File: config.mk
export PLATFORM = ihp-sg13g2
export DESIGN_NAME = hazard_fwd_ctrl
export DESIGN_NICKNAME = d
export VERILOG_FILES = /design/src/rtl/hazard_pkg.sv /design/src/rtl/hazard_dest_pipe.sv /design/src/rtl/hazard_fwd_ctrl.sv
export SDC_FILE = /design/constraint.sdc
export NUM_CORES = 1
export LEC_CHECK = 0
export BUFFER_PORTS_ARGS = -buffer_cell sg13g2_buf_2
export CAP_MARGIN = 30
export CORE_MARGIN = 25
export CORE_UTILIZATION = 40
export DETAILED_ROUTE_END_ITERATION = 10
export PLACE_DENSITY = 0.57
export SYNTH_ARGS = -nofsm -noshare
export SYNTH_HDL_FRONTEND = slang
export SYNTH_SLANG_ARGS = --single-unit
File: constraint.sdc
create_clock -name clk -period 1.05 [get_ports clk]
set_input_delay 0.21 -clock clk [delete_from_list [all_inputs] [get_ports clk]]
set_output_delay 0.21 -clock clk [all_outputs]
set_load 0.02 [all_outputs]
File: src/rtl/hazard_pkg.sv
// hazard_pkg: shared constants, FSM encoding and helper functions for the
// hazard/forwarding controller. Optional statistics build: HAZARD_STATS_EN.
package hazard_pkg;

    // Operand-mux select codes for the EX-stage forwarding muxes.
    localparam logic [1:0] FWD_RF  = 2'b00;  // register-file value
    localparam logic [1:0] FWD_WB  = 2'b01;  // WB-stage result
    localparam logic [1:0] FWD_MEM = 2'b10;  // MEM-stage ALU result

    // Controller FSM states.
    typedef enum logic [1:0] {
        ST_IDLE  = 2'b00,
        ST_STALL = 2'b01,
        ST_FLUSH = 2'b10
    } hz_state_e;

    // A shadow slot is {valid, rs1, rs2, rd, regwrite, memread}.
    // An all-zero slot is an empty (invalid) slot.
    localparam int SLOT_FLAG_W = 3;

    function automatic int slot_width(input int addr_w);
        return 3 * addr_w + SLOT_FLAG_W;
    endfunction

    // Down-counter width: $clog2(max(a,b)) + 1.
    function automatic int cnt_width(input int a, input int b);
        int m;
        m = (a > b) ? a : b;
        return $clog2(m) + 1;
    endfunction

    // Increment that sticks at all-ones.
    function automatic logic [31:0] sat_inc(input logic [31:0] v, input logic en);
        return (en && (v != 32'hFFFF_FFFF)) ? v + 32'd1 : v;
    endfunction

endpackage

File: src/rtl/hazard_dest_pipe.sv
// hazard_dest_pipe: three-slot shadow pipeline (EX/MEM/WB) of instruction
// register IDs. A bubble loads an empty slot into EX; reset empties all slots.
module hazard_dest_pipe #(
    parameter int W = 18
) (
    input  logic         clk,
    input  logic         rst,
    input  logic         bubble,
    input  logic [W-1:0] id_slot,
    output logic [W-1:0] ex_slot,
    output logic [W-1:0] mem_slot,
    output logic [W-1:0] wb_slot
);

    // Advance the shadow slots one stage per clock.
    always_ff @(posedge clk) begin
        if (rst) begin
            ex_slot  <= '0;
            mem_slot <= '0;
            wb_slot  <= '0;
        end else begin
            wb_slot  <= mem_slot;
            mem_slot <= ex_slot;
            ex_slot  <= bubble ? '0 : id_slot;
        end
    end

endmodule

File: src/rtl/hazard_fwd_ctrl.sv
// hazard_fwd_ctrl: operand forwarding selects, load-use stall and taken-branch
// flush control for a 5-stage pipeline.
// Optional feature macro HAZARD_STATS_EN adds saturating event counters.
//
// Handshake note: there is no valid/ready pair here; id_valid qualifies the ID
// inputs in the cycle they are presented, and every output is a level that
// applies to the current cycle (stall/bubble/flush act on the next clock edge).
module hazard_fwd_ctrl
    import hazard_pkg::*;
#(
    parameter int REG_ADDR_W     = 5,
    parameter int LOAD_USE_STALL = 1,
    parameter int FLUSH_CYCLES   = 1
) (
    input  logic                  clk,
    input  logic                  rst,
    input  logic                  id_valid,
    input  logic [REG_ADDR_W-1:0] id_rs1,
    input  logic [REG_ADDR_W-1:0] id_rs2,
    input  logic [REG_ADDR_W-1:0] id_rd,
    input  logic                  id_regwrite,
    input  logic                  id_memread,
    input  logic                  ex_branch_taken,
    output logic [1:0]            fwd_a_sel,
    output logic [1:0]            fwd_b_sel,
    output logic                  stall,
    output logic                  bubble,
    output logic                  flush
`ifdef HAZARD_STATS_EN
   ,output logic [31:0]           stall_count,
    output logic [31:0]           flush_count,
    output logic [31:0]           fwd_count
`endif
);

    localparam int CNT_W  = cnt_width(LOAD_USE_STALL, FLUSH_CYCLES);
    localparam int SLOT_W = slot_width(REG_ADDR_W);

    typedef struct packed {
        logic                  valid;
        logic [REG_ADDR_W-1:0] rs1;
        logic [REG_ADDR_W-1:0] rs2;
        logic [REG_ADDR_W-1:0] rd;
        logic                  regwrite;
        logic                  memread;
    } slot_t;

    slot_t            id_s;
    slot_t            ex_s;
    slot_t            mem_s;
    slot_t            wb_s;
    hz_state_e        state;
    hz_state_e        state_n;
    logic [CNT_W-1:0] cnt;
    logic [CNT_W-1:0] cnt_n;
    logic             rst_q;
    logic             quiet;
    logic             load_use_hit;
    logic             stall_c;
    logic             bubble_c;
    logic             flush_c;
    logic [1:0]       fwd_a_c;
    logic [1:0]       fwd_b_c;
    logic             unused_fields;

    assign id_s = '{valid: id_valid, rs1: id_rs1, rs2: id_rs2, rd: id_rd,
                    regwrite: id_regwrite, memread: id_memread};

    // Not every slot field is consumed at every stage.
    assign unused_fields = ^{ex_s, mem_s, wb_s};

    hazard_dest_pipe #(
        .W (SLOT_W)
    ) u_dest_pipe (
        .clk      (clk),
        .rst      (rst),
        .bubble   (bubble_c),
        .id_slot  (id_s),
        .ex_slot  (ex_s),
        .mem_slot (mem_s),
        .wb_slot  (wb_s)
    );

    // Source for one operand: MEM beats WB; x0 and non-writers never forward.
    function automatic logic [1:0] fwd_pick(input logic [REG_ADDR_W-1:0] rs,
                                            input slot_t m, input slot_t w);
        if (rs == '0)
            return FWD_RF;
        if (m.valid && m.regwrite && (m.rd == rs))
            return FWD_MEM;
        if (w.valid && w.regwrite && (w.rd == rs))
            return FWD_WB;
        return FWD_RF;
    endfunction

    // Outputs are held quiet in the reset cycle and the cycle after it.
    always_ff @(posedge clk) begin
        rst_q <= rst;
    end

    assign quiet = rst | rst_q;

    // Forwarding selects for the instruction currently in EX.
    always_comb begin
        fwd_a_c = FWD_RF;
        fwd_b_c = FWD_RF;
        if (ex_s.valid) begin
            fwd_a_c = fwd_pick(ex_s.rs1, mem_s, wb_s);
            fwd_b_c = fwd_pick(ex_s.rs2, mem_s, wb_s);
        end
    end

    // A load in EX whose destination feeds the instruction in ID.
    assign load_use_hit = ex_s.valid && ex_s.memread && (ex_s.rd != '0) && id_valid &&
                          ((ex_s.rd == id_rs1) || (ex_s.rd == id_rs2));

    // FSM state and down-counter register.
    always_ff @(posedge clk) begin
        if (rst) begin
            state <= ST_IDLE;
            cnt   <= '0;
        end else begin
            state <= state_n;
            cnt   <= cnt_n;
        end
    end

    // Next state and stall/bubble/flush; a taken branch outranks a stall.
    always_comb begin
        state_n  = state;
        cnt_n    = cnt;
        stall_c  = 1'b0;
        bubble_c = 1'b0;
        flush_c  = 1'b0;
        if (quiet) begin
            state_n = ST_IDLE;
            cnt_n   = '0;
        end else begin
            case (state)
                ST_IDLE: begin
                    if (ex_branch_taken) begin
                        flush_c  = 1'b1;
                        bubble_c = 1'b1;
                        if (FLUSH_CYCLES > 1) begin
                            state_n = ST_FLUSH;
                            cnt_n   = CNT_W'(FLUSH_CYCLES - 1);
                        end
                    end else if (load_use_hit) begin
                        stall_c  = 1'b1;
                        bubble_c = 1'b1;
                        if (LOAD_USE_STALL > 1) begin
                            state_n = ST_STALL;
                            cnt_n   = CNT_W'(LOAD_USE_STALL - 1);
                        end
                    end
                end
                ST_STALL: begin
                    if (ex_branch_taken) begin
                        flush_c  = 1'b1;
                        bubble_c = 1'b1;
                        if (FLUSH_CYCLES > 1) begin
                            state_n = ST_FLUSH;
                            cnt_n   = CNT_W'(FLUSH_CYCLES - 1);
                        end else begin
                            state_n = ST_IDLE;
                            cnt_n   = '0;
                        end
                    end else begin
                        stall_c  = 1'b1;
                        bubble_c = 1'b1;
                        cnt_n    = cnt - 1'b1;
                        if (cnt == CNT_W'(1))
                            state_n = ST_IDLE;
                    end
                end
                ST_FLUSH: begin
                    flush_c  = 1'b1;
                    bubble_c = 1'b1;
                    cnt_n    = cnt - 1'b1;
                    if (cnt == CNT_W'(1))
                        state_n = ST_IDLE;
                end
                default: begin
                    state_n = ST_IDLE;
                    cnt_n   = '0;
                end
            endcase
        end
    end

    assign fwd_a_sel = quiet ? FWD_RF : fwd_a_c;
    assign fwd_b_sel = quiet ? FWD_RF : fwd_b_c;
    assign stall     = stall_c;
    assign bubble    = bubble_c;
    assign flush     = flush_c;

`ifdef HAZARD_STATS_EN
    // Saturating per-cycle event counters, cleared by reset.
    always_ff @(posedge clk) begin
        if (rst) begin
            stall_count <= '0;
            flush_count <= '0;
            fwd_count   <= '0;
        end else begin
            stall_count <= sat_inc(stall_count, stall_c);
            flush_count <= sat_inc(flush_count, flush_c);
            fwd_count   <= sat_inc(fwd_count, (fwd_a_sel != FWD_RF) || (fwd_b_sel != FWD_RF));
        end
    end
`endif

endmodule

==> impl_metrics.toml, run 1 <==
[finish]
drive_above_1_share_pct = 28.11
syn_to_final_growth_pct = 32.41
fin_nets = 300
antennaDiodeCount = 0

[synthesis]
synth_compound_area_share_pct = 2.300
yosys_warnings = 1
synth_comb_area_leader = "simple AND/OR/NAND/NOR gates"
synth_top_area_cell = "dfrbpq_1"
synth_mux_area_share_pct = 0
yosys.cell_types.count = 24
synth_top_area_share_pct = 55.96
ys_ff_latch = 36
seq_area_frac_synth_pct = 55.96
synthTopCellsByArea = "dfrbpq_1 56%, xor2_1 8.8%, xnor2_1 5.5%"
synthFlopType = "dfrbpq_1"
yosys.area_share.simple_pct = 21.19
synthTopCellsByCount = "36 x dfrbpq_1, 21 x inv_1, 19 x xor2_1"
synth_area_mm2 = 0.003152
synth_area_per_cell_um2 = 18.43
synth.most_common_cell = "dfrbpq_1"
synthCells = 171
synth_xor_area_share_pct = 14.28

[grt]
grt_max_degree = 9
grt_util_all_layers_pct = 3.897
gr-total-overflow = 0
antenna_found_initial = 0
grt_pass1_wl_um = 8128
grt_pass1_vias = 1435

[timing]
finalCritPeriodShare_pct = 129.3
finalClockSkew_ns = 0.007475
relSlewSlack_pct = 91.09
setup_viol = 22
post-route-min-period_ns = 1.358
drv_fanout = 0
hold_viol_final = 0
tns_ns = -2.382
worst_hold_slack_ns = 0.1340
fmax_mhz = 736.6
slew_viol_final = 0
worst_pin_slew_ns = 0.2233
fin_ws_ns = -0.3076
rsz0062_at_grt = "true"

[critical_path]
startpoint = "u_dest_pipe.ex_slot[4]$_SDFF_PP0_"
end_kind = "output pin"
required_ns = 0.84
cp.arrival_ns = 1.15
critPathKind = "flop to output pin"
critPathMaxFanout = 3
reg2reg_from = "u_dest_pipe.ex_slot[4]$_SDFF_PP0_"
crit_path_start_kind = "flop"

[clock_tree]
cts_tree = "built"
clockBufferDepth = 2
hold_buffers = 0
h-tree-depth = 3
root_buffer = "buf_4"
clock_latency_ns = 0.23
cts.sinks = 36
path_clk_slew_ns = 0.04
cts_buffers = 9

[outcome]
status = "finished, violations left"
violations = "setup timing"

[floorplan]
die_area_mm2 = 0.01926
die_h_um = 138.8
fp.dieW_um = 138.8
tapCellCount = 0
core-area_mm2 = 0.007679
start_util_pct = 41.04
io_pins = 28
rows = 23

[run]
drv_cap = 0

[place]
hpwl_um = 4091
portBuffers = 27
gp_congestion = 0.5128

[pwr]
p_sw_share_pct = 16.43
power_frac_clock_pct = 22.9
peakVddDrop_mv = 3.559
power_switching_uw = 464.1
intPower_uw = 2360
leakagePower_uw = 0.2352
pwr-share-seq_pct = 68.8
power_density_mw_per_mm2 = 676.8
power_uw = 2825
pwr-share-comb_pct = 8.3

[drt]
via_per_inst = 4.701
wirelength_um = 5128
vias = 1321
route.detailed.drc = 0
detail-route-antenna-nets = 0
wl_per_cell_um = 18.25
drt_iter0_markers = 55
firstDrtPassIters = 4

[min_path]
hp-class = "input pin to flop"
min_from = "id_rd[3]"
==> layer usage <==
metal	wire, um	track usage, %	part of all wire (%)	vias up
Metal2	2794	9.760	54	551
Metal5	0	0	0	-
Metal3	2284	6.227	45	13
Metal4	49	0	0.96	0
Metal1	-	-	-	757
==> placed cells by master, fill, tap and decap left out <==
cell and instances:
nor3_2 3, nand2b_1 2, nor3_1 4, buf_4 11
a221oi_1 1, xor2_1 19, xnor2_1 12, buf_2 27
nor4_2 5, nor4_1 3, inv_1 25, nand2_1 4
nor2b_1 16, or2_1 1, nor2_2 19, buf_8 2
dfrbpq_2 11, nor2_1 7, a21oi_1 2, buf_1 35
a21oi_2 1, o21ai_1 1, nand3_1 2, dfrbpq_1 25
a22oi_1 2, tiehi 36, nand4_1 5
==> layout make-up <==
type                            instances  area (um2)
Sequential cell                        36        1784
Clock inverter                          4       21.77
Clock buffer                            9       130.6
Timing Repair Buffer                   66       575.2
Inverter                               21       114.3
Fill cell                             454        3505
Tie cell                               36       261.3
Multi-Input combinational cell        109        1286
==> sequential cells by signal, indices dropped and copies added (netlist names) <==
signal / cells
cnt: 1
rst_q: 1
state: 2
u_dest_pipe.ex_slot: 18
u_dest_pipe.mem_slot: 7
u_dest_pipe.wb_slot: 7
==> kinds of logic after synthesis <==
kind of cell    after synthesis
compound gates                7
other cells                   1
buf+inv                      25
simple gates                 71
xor+xnor                     31
flops                        36
==> through the flow <==
| step | worst slack (ns) | utilization, % | instance area (um2) | std cells |
|---|---|---|---|---|
| 6_report | -0.3076 | 54.35 | 4173 | 281 |
| 5_1_grt | -0.4471 | 54.35 | 4173 | 281 |
| 4_1_cts | -0.3305 | 52.81 | 4055 | 278 |
| 3_5_place_dp | -0.1634 | 50.00 | 3839 | 265 |
| 3_3_place_gp | -0.1605 | 50.00 | 3839 | 265 |
| 2_1_floorplan | -0.05008 | - | 3406 | 206 |
==> worst max-delay path, cell delays in order, from the launching register on <==
cell and delay (ns):
dfrbpq_2 0.20, xor2_1 0.11, nor3_2 0.11, a22oi_1 0.11, nand2b_1 0.13, a221oi_1 0.13
buf_2 0.13
==> power groups by stage <==
| stage | Sequential (uW) | Clock, uW | Combinational [uW] |
|---|---|---|---|
| 2_1_floorplan | 1950 | 0 | 144 |
| 3_5_place_dp | 1960 | 0 | 215 |
| 5_1_grt | 1940 | 726 | 264 |
| 6_report | 1940 | 647 | 235 |
| 4_1_cts | 1940 | 669 | 226 |
| 3_3_place_gp | 1960 | 0 | 212 |
==> final timing paths <==
kind / to / slack, ns / cells after the start
worst min register to register: u_dest_pipe.mem_slot[1]$_SDFF_PP0_ / 0.27 / 1
worst min-delay path: u_dest_pipe.ex_slot[5]$_SDFF_PP0_ / 0.13 / 3
worst max register to register: u_dest_pipe.ex_slot[8]$_SDFF_PP0_ / -0.05 / 7
worst max-delay path: bubble / -0.31 / 6
==> what timing repair did <==
item                       in CTS  in global routing
setup buffers                   0                  3
resized for setup              16                 16
setup endpoints to repair      25                 25
pin swaps                       6                  9
Power figures use the tool's default switching activity.
==> run 2: changes to the inputs <==
CORE_UTILIZATION = 56   (was 40)
PLACE_DENSITY = 0.77   (was 0.57)
==> impl_metrics.toml, run 2 (synthesis gave the netlist of run 1 again) <==
[clock_tree]
cts_buffers = 9
cts.sinks = 36
clock_latency_ns = 0.22
clockBufferDepth = 2
root_buffer = "buf_4"
cts_tree = "built"
path_clk_slew_ns = 0.04
h-tree-depth = 3

[pwr]
pwr-share-comb_pct = 8.5
power_density_mw_per_mm2 = 677.8
peakVddDrop_mv = 4.430
intPower_uw = 2367
power_uw = 2816
leakagePower_uw = 0.1008
pwr-share-seq_pct = 69.2
p_sw_share_pct = 15.95
power_switching_uw = 449.2
power_frac_clock_pct = 22.3

[place]
hpwl_um = 4364
portBuffers = 27
dp.cells = 263
gp_congestion = 0.5194

[finish]
drive_above_1_share_pct = 28.93
fin_nets = 299
layout_common_cells = "36 x tiehi, 32 x buf_1, 28 x buf_2"
largest_reg_flops = 18
utilization_pct = 77.76
syn_to_final_growth_pct = 31.84
antennaDiodeCount = 0
top_regs = "u_dest_pipe.ex_slot (18), u_dest_pipe.mem_slot (7), u_dest_pipe.wb_slot (7)"
n_fill_cell = 221
stdcell_count = 280
largest_register = "u_dest_pipe.ex_slot"
layout_commonest_cell = "tiehi"

[grt]
grt_pass1_wl_um = 8748
grt_pass1_vias = 1424
grt_util_all_layers_pct = 5.133
antenna_found_initial = 0
grt_max_degree = 9
gr-total-overflow = 0

[timing]
fmax_mhz = 720.6
hold_viol_final = 0
rsz0062_at_grt = "true"
setup_viol = 24
worst_pin_slew_ns = 0.1896
finalClockSkew_ns = 0.005329
relSlewSlack_pct = 92.44
fin_ws_ns = -0.3377
drv_fanout = 0
finalCritPeriodShare_pct = 132.2
post-route-min-period_ns = 1.388
slew_viol_final = 0

[outcome]
status = "finished, violations left"
violations = "setup timing"

[floorplan]
rows = 19
start_util_pct = 58.98
die_area_mm2 = 0.01563
core-area_mm2 = 0.005343
fp.dieW_um = 125.0
tapCellCount = 0
die_h_um = 125.0
io_pins = 28

[drt]
wirelength_um = 5550
vias = 1407
detail-route-antenna-nets = 0
metal2Wirelength_um = 3286
dr_wl_metal3_um = 2046
metal4RoutedLength_um = 209
route.detailed.drc = 0
firstDrtPassIters = 4
via_per_inst = 5.025
wl_per_cell_um = 19.82
drt_iter0_markers = 64

[min_path]
min_from = "id_rd[1]"
hp-class = "input pin to flop"
hold_depth = 3
min_to = "u_dest_pipe.ex_slot[3]$_SDFF_PP0_"

[critical_path]
reg2reg_slack_ns = -0.07
crit_chain = "xor2_1 -> nor3_2 -> a22oi_1 -> nand2b_1 -> a221oi_1 -> buf_2"
end_kind = "output pin"
r2r_cells = 7
crit_buf_inv = 1
critPathMaxFanout = 4
cpPeakStageDelay_ns = 0.21
crit_slowest_cell = "dfrbpq_2"
required_ns = 0.84
crit_path_start_kind = "flop"
r2r_end = "u_dest_pipe.ex_slot[16]$_SDFF_PP0_"
reg2reg_from = "u_dest_pipe.ex_slot[2]$_SDFF_PP0_"
startpoint = "u_dest_pipe.ex_slot[2]$_SDFF_PP0_"
cp.arrival_ns = 1.18
crit_family = "compound AO/OA/AOI/OAI gates"
critPathKind = "flop to output pin"

[run]
drv_cap = 0
## run 2: changes by cell type in the layout (fill, tap and decap cells not counted), sizes merged
cell	delta
buf	-1
## run 2: worst max-delay path by stage
stage	endpoint	slack, ns	cells past startpoint
after detailed placement	bubble	-0.16	7
after floorplan	fwd_a_sel[0]	-0.05	4
final	bubble	-0.34	6
after CTS	bubble	-0.33	6
after global placement	u_dest_pipe.ex_slot[1]$_SDFF_PP0_	-0.14	8
after global routing	bubble	-0.42	6
## run 2: final cells by class
cell class / instances / area (um2) / share of cell area, %
inverters: 21 / 117.9 / 2.838
clock inverters: 4 / 21.77 / 0.5240
flip-flops and latches: 36 / 1796 / 43.23
repair buffers: 65 / 586.1 / 14.10
multi-input cells: 109 / 1241 / 29.87
clock buffers: 9 / 130.6 / 3.144
tie cells: 36 / 261.3 / 6.288
## run 2: power groups by stage
stage | clock [uW] | sequential, uW | combinational [uW]
2_1_floorplan | 0 | 1950 | 144
3_3_place_gp | 0 | 1950 | 208
3_5_place_dp | 0 | 1960 | 217
4_1_cts | 648 | 1940 | 230
5_1_grt | 703 | 1950 | 267
6_report | 628 | 1950 | 240
## run 2: routing by layer
metal | track usage [%] | share of wire [%] | vias to the layer above
Metal2 | 14.90 | 59 | 605
Metal3 | 6.630 | 37 | 44
Metal5 | 0 | 0.13 | -
Metal1 | - | - | 755
Metal4 | 0 | 3.8 | 3
## run 2: repair_timing
item,in CTS,in global routing
endpoints found under the hold margin,0,0
gates resized for setup,19,15
hold buffers,0,0
endpoints found under the setup margin,25,25
gates cloned,0,0
setup buffers,5,4
pin swaps,14,15
## run 2: metrics by stage
stage	setup TNS [ns]	cell area, um2	hold WS, ns	worst slack (ns)
2_1_floorplan	-0.1120	3406	0.2422	-0.05008
3_3_place_gp	-2.581	3830	0.2648	-0.1374
3_5_place_dp	-2.614	3830	0.2610	-0.1552
4_1_cts	-4.665	4102	0.1282	-0.3250
5_1_grt	-4.564	4155	0.1149	-0.4212
6_report	-2.505	4155	0.1360	-0.3377
## run 2: worst min-delay path, cell delays in order
cell and delay [ns]:
buf_2 0.06, inv_1 0.03, nor2_1 0.03
==> run 3: changes to the inputs <==
CORE_ASPECT_RATIO = 0.7   (was unset)
==> impl_metrics.toml, run 3 (synthesis gave the netlist of run 1 again) <==
[outcome]
status = "finished, violations left"
violations = "setup timing"

[finish]
multiInputGateArea_mm2 = 0.001303
largest_reg_flops = 18
largest_register = "u_dest_pipe.ex_slot"
layout_commonest_cell = "buf_1"
top_regs = "u_dest_pipe.ex_slot (18), u_dest_pipe.mem_slot (7), u_dest_pipe.wb_slot (7)"
syn_to_final_growth_pct = 36.38
antennaDiodeCount = 0
drive_above_1_share_pct = 31.71
fin_nets = 306
n_fill_cell = 207
regArea_mm2 = 0.001789
layout_common_cells = "38 x buf_1, 36 x tiehi, 28 x buf_2"
stdcell_count = 287

[timing]
finalCritPeriodShare_pct = 134.3
finalClockSkew_ns = 0.003511
fmax_mhz = 708.9
drv_fanout = 0
post-route-min-period_ns = 1.411
worst_pin_slew_ns = 0.1856
setup_viol = 24
relSlewSlack_pct = 92.60
fin_ws_ns = -0.3607
tns_ns = -2.682
hold_viol_final = 0
slew_viol_final = 0
rsz0062_at_grt = "true"

[drt]
wl_per_cell_um = 20.64
drt_iter0_markers = 84
vias = 1433
wirelength_um = 5925
firstDrtPassIters = 4
via_per_inst = 4.993
route.detailed.drc = 0
detail-route-antenna-nets = 0

[grt]
grt_util_all_layers_pct = 5.613
grt_pass1_vias = 1545
antenna_found_initial = 0
grt_max_degree = 9
gr-total-overflow = 0
grt_pass1_wl_um = 9561

[place]
gp_congestion = 0.4951
post-place-ws_ns = -0.2120
portBuffers = 27
dp.cells = 268
hpwl_um = 4685

[critical_path]
r2r_cells = 9
cpPeakStageDelay_ns = 0.21
crit_top_cell = "buf_1"
end_kind = "output pin"
crit_slowest_cell = "dfrbpq_2"
crit_path_start_kind = "flop"
r2r_end = "u_dest_pipe.ex_slot[8]$_SDFF_PP0_"
reg2reg_slack_ns = -0.06
critPathMaxFanout = 3
required_ns = 0.84
crit_chain = "xor2_1 -> nor3_2 -> a22oi_1 -> nand2b_1 -> buf_1 -> buf_1 -> a21oi_2 -> buf_8"
critPathKind = "flop to output pin"
cp.arrival_ns = 1.20
reg2reg_from = "u_dest_pipe.ex_slot[4]$_SDFF_PP0_"

[run]
drv_cap = 0

[floorplan]
rows = 16
start_util_pct = 58.68
die_area_mm2 = 0.01575
core-area_mm2 = 0.005371
io_pins = 28
fp.dieW_um = 139.7
die_h_um = 112.8
tapCellCount = 0

[clock_tree]
cts_tree = "built"
path_clk_slew_ns = 0.04
h-tree-depth = 3
clockBufferDepth = 2
clock_latency_ns = 0.22
cts.sinks = 36
cts_buffers = 9
root_buffer = "buf_4"

[pwr]
p_sw_share_pct = 16.16
pwr-share-comb_pct = 9.2
power_density_mw_per_mm2 = 658.4
pwr-share-seq_pct = 68.7
intPower_uw = 2373
leakagePower_uw = 0.09665
power_frac_clock_pct = 22.1
power_switching_uw = 457.4
peakVddDrop_mv = 7.853

[min_path]
min_from = "id_memread"
hp-class = "input pin to flop"
hold_depth = 3
min_to = "u_dest_pipe.ex_slot[0]$_SDFF_PP0_"
[run 3: metrics by stage]
step                hold WS (ns)  total power [uW]  instance area (um2)  util (%)
detailed placement        0.2630              2185                 3894     72.50
CTS                       0.1269              2824                 4244     79.02
floorplan                 0.2422              2097                 3406         -
global route              0.1091              2935                 4298     80.03
finish                    0.1347              2830                 4298     80.03
global placement          0.2676              2174                 3894     72.50
[run 3: worst max-delay path, delay by kind of cell (launching register included)]
family	cells	cell delay, ns
buf+inv	3	0.24
simple gates	2	0.23
flops	1	0.21
compound gates	2	0.18
xor+xnor	1	0.12
[run 3: what timing repair did]
item | CTS | global route
setup endpoints to repair | 25 | 25
setup buffers | 15 | 4
hold buffers | 0 | 0
resized for setup | 33 | 10
pin swaps | 16 | 10
[run 3: power groups by stage]
stage,logic [uW],clock network [uW],registers [uW]
floorplan,144,0,1950
global placement,220,0,1950
detailed placement,229,0,1960
CTS,246,637,1940
global route,285,703,1950
finish,259,626,1950
[run 3: metal layers]
layer	track usage (%)	up-vias	wire, um
Metal5	0	-	0
Metal4	0	0	116
Metal3	8.294	22	2411
Metal2	15.05	644	3396
Metal1	-	767	-
[run 3: worst max-delay path by stage]
stage          cells after the start      endpoint                               from
2_1_floorplan                      4  fwd_a_sel[0]                                rst
6_report                           8         stall  u_dest_pipe.ex_slot[2]$_SDFF_PP0_
3_3_place_gp                       7        bubble                          id_rs2[1]
4_1_cts                            6        bubble  u_dest_pipe.ex_slot[3]$_SDFF_PP0_
3_5_place_dp                       7        bubble                          id_rs2[1]
5_1_grt                            6        bubble  u_dest_pipe.ex_slot[3]$_SDFF_PP0_
[run 3: layout make-up]
cell class / instances / share of cell area, %
multi-input cells: 109 / 30.31
flip-flops and latches: 36 / 41.62
tie cells: 36 / 6.079
clock buffers: 9 / 3.039
inverters: 21 / 2.828
clock inverters: 4 / 0.5065
repair buffers: 72 / 15.62
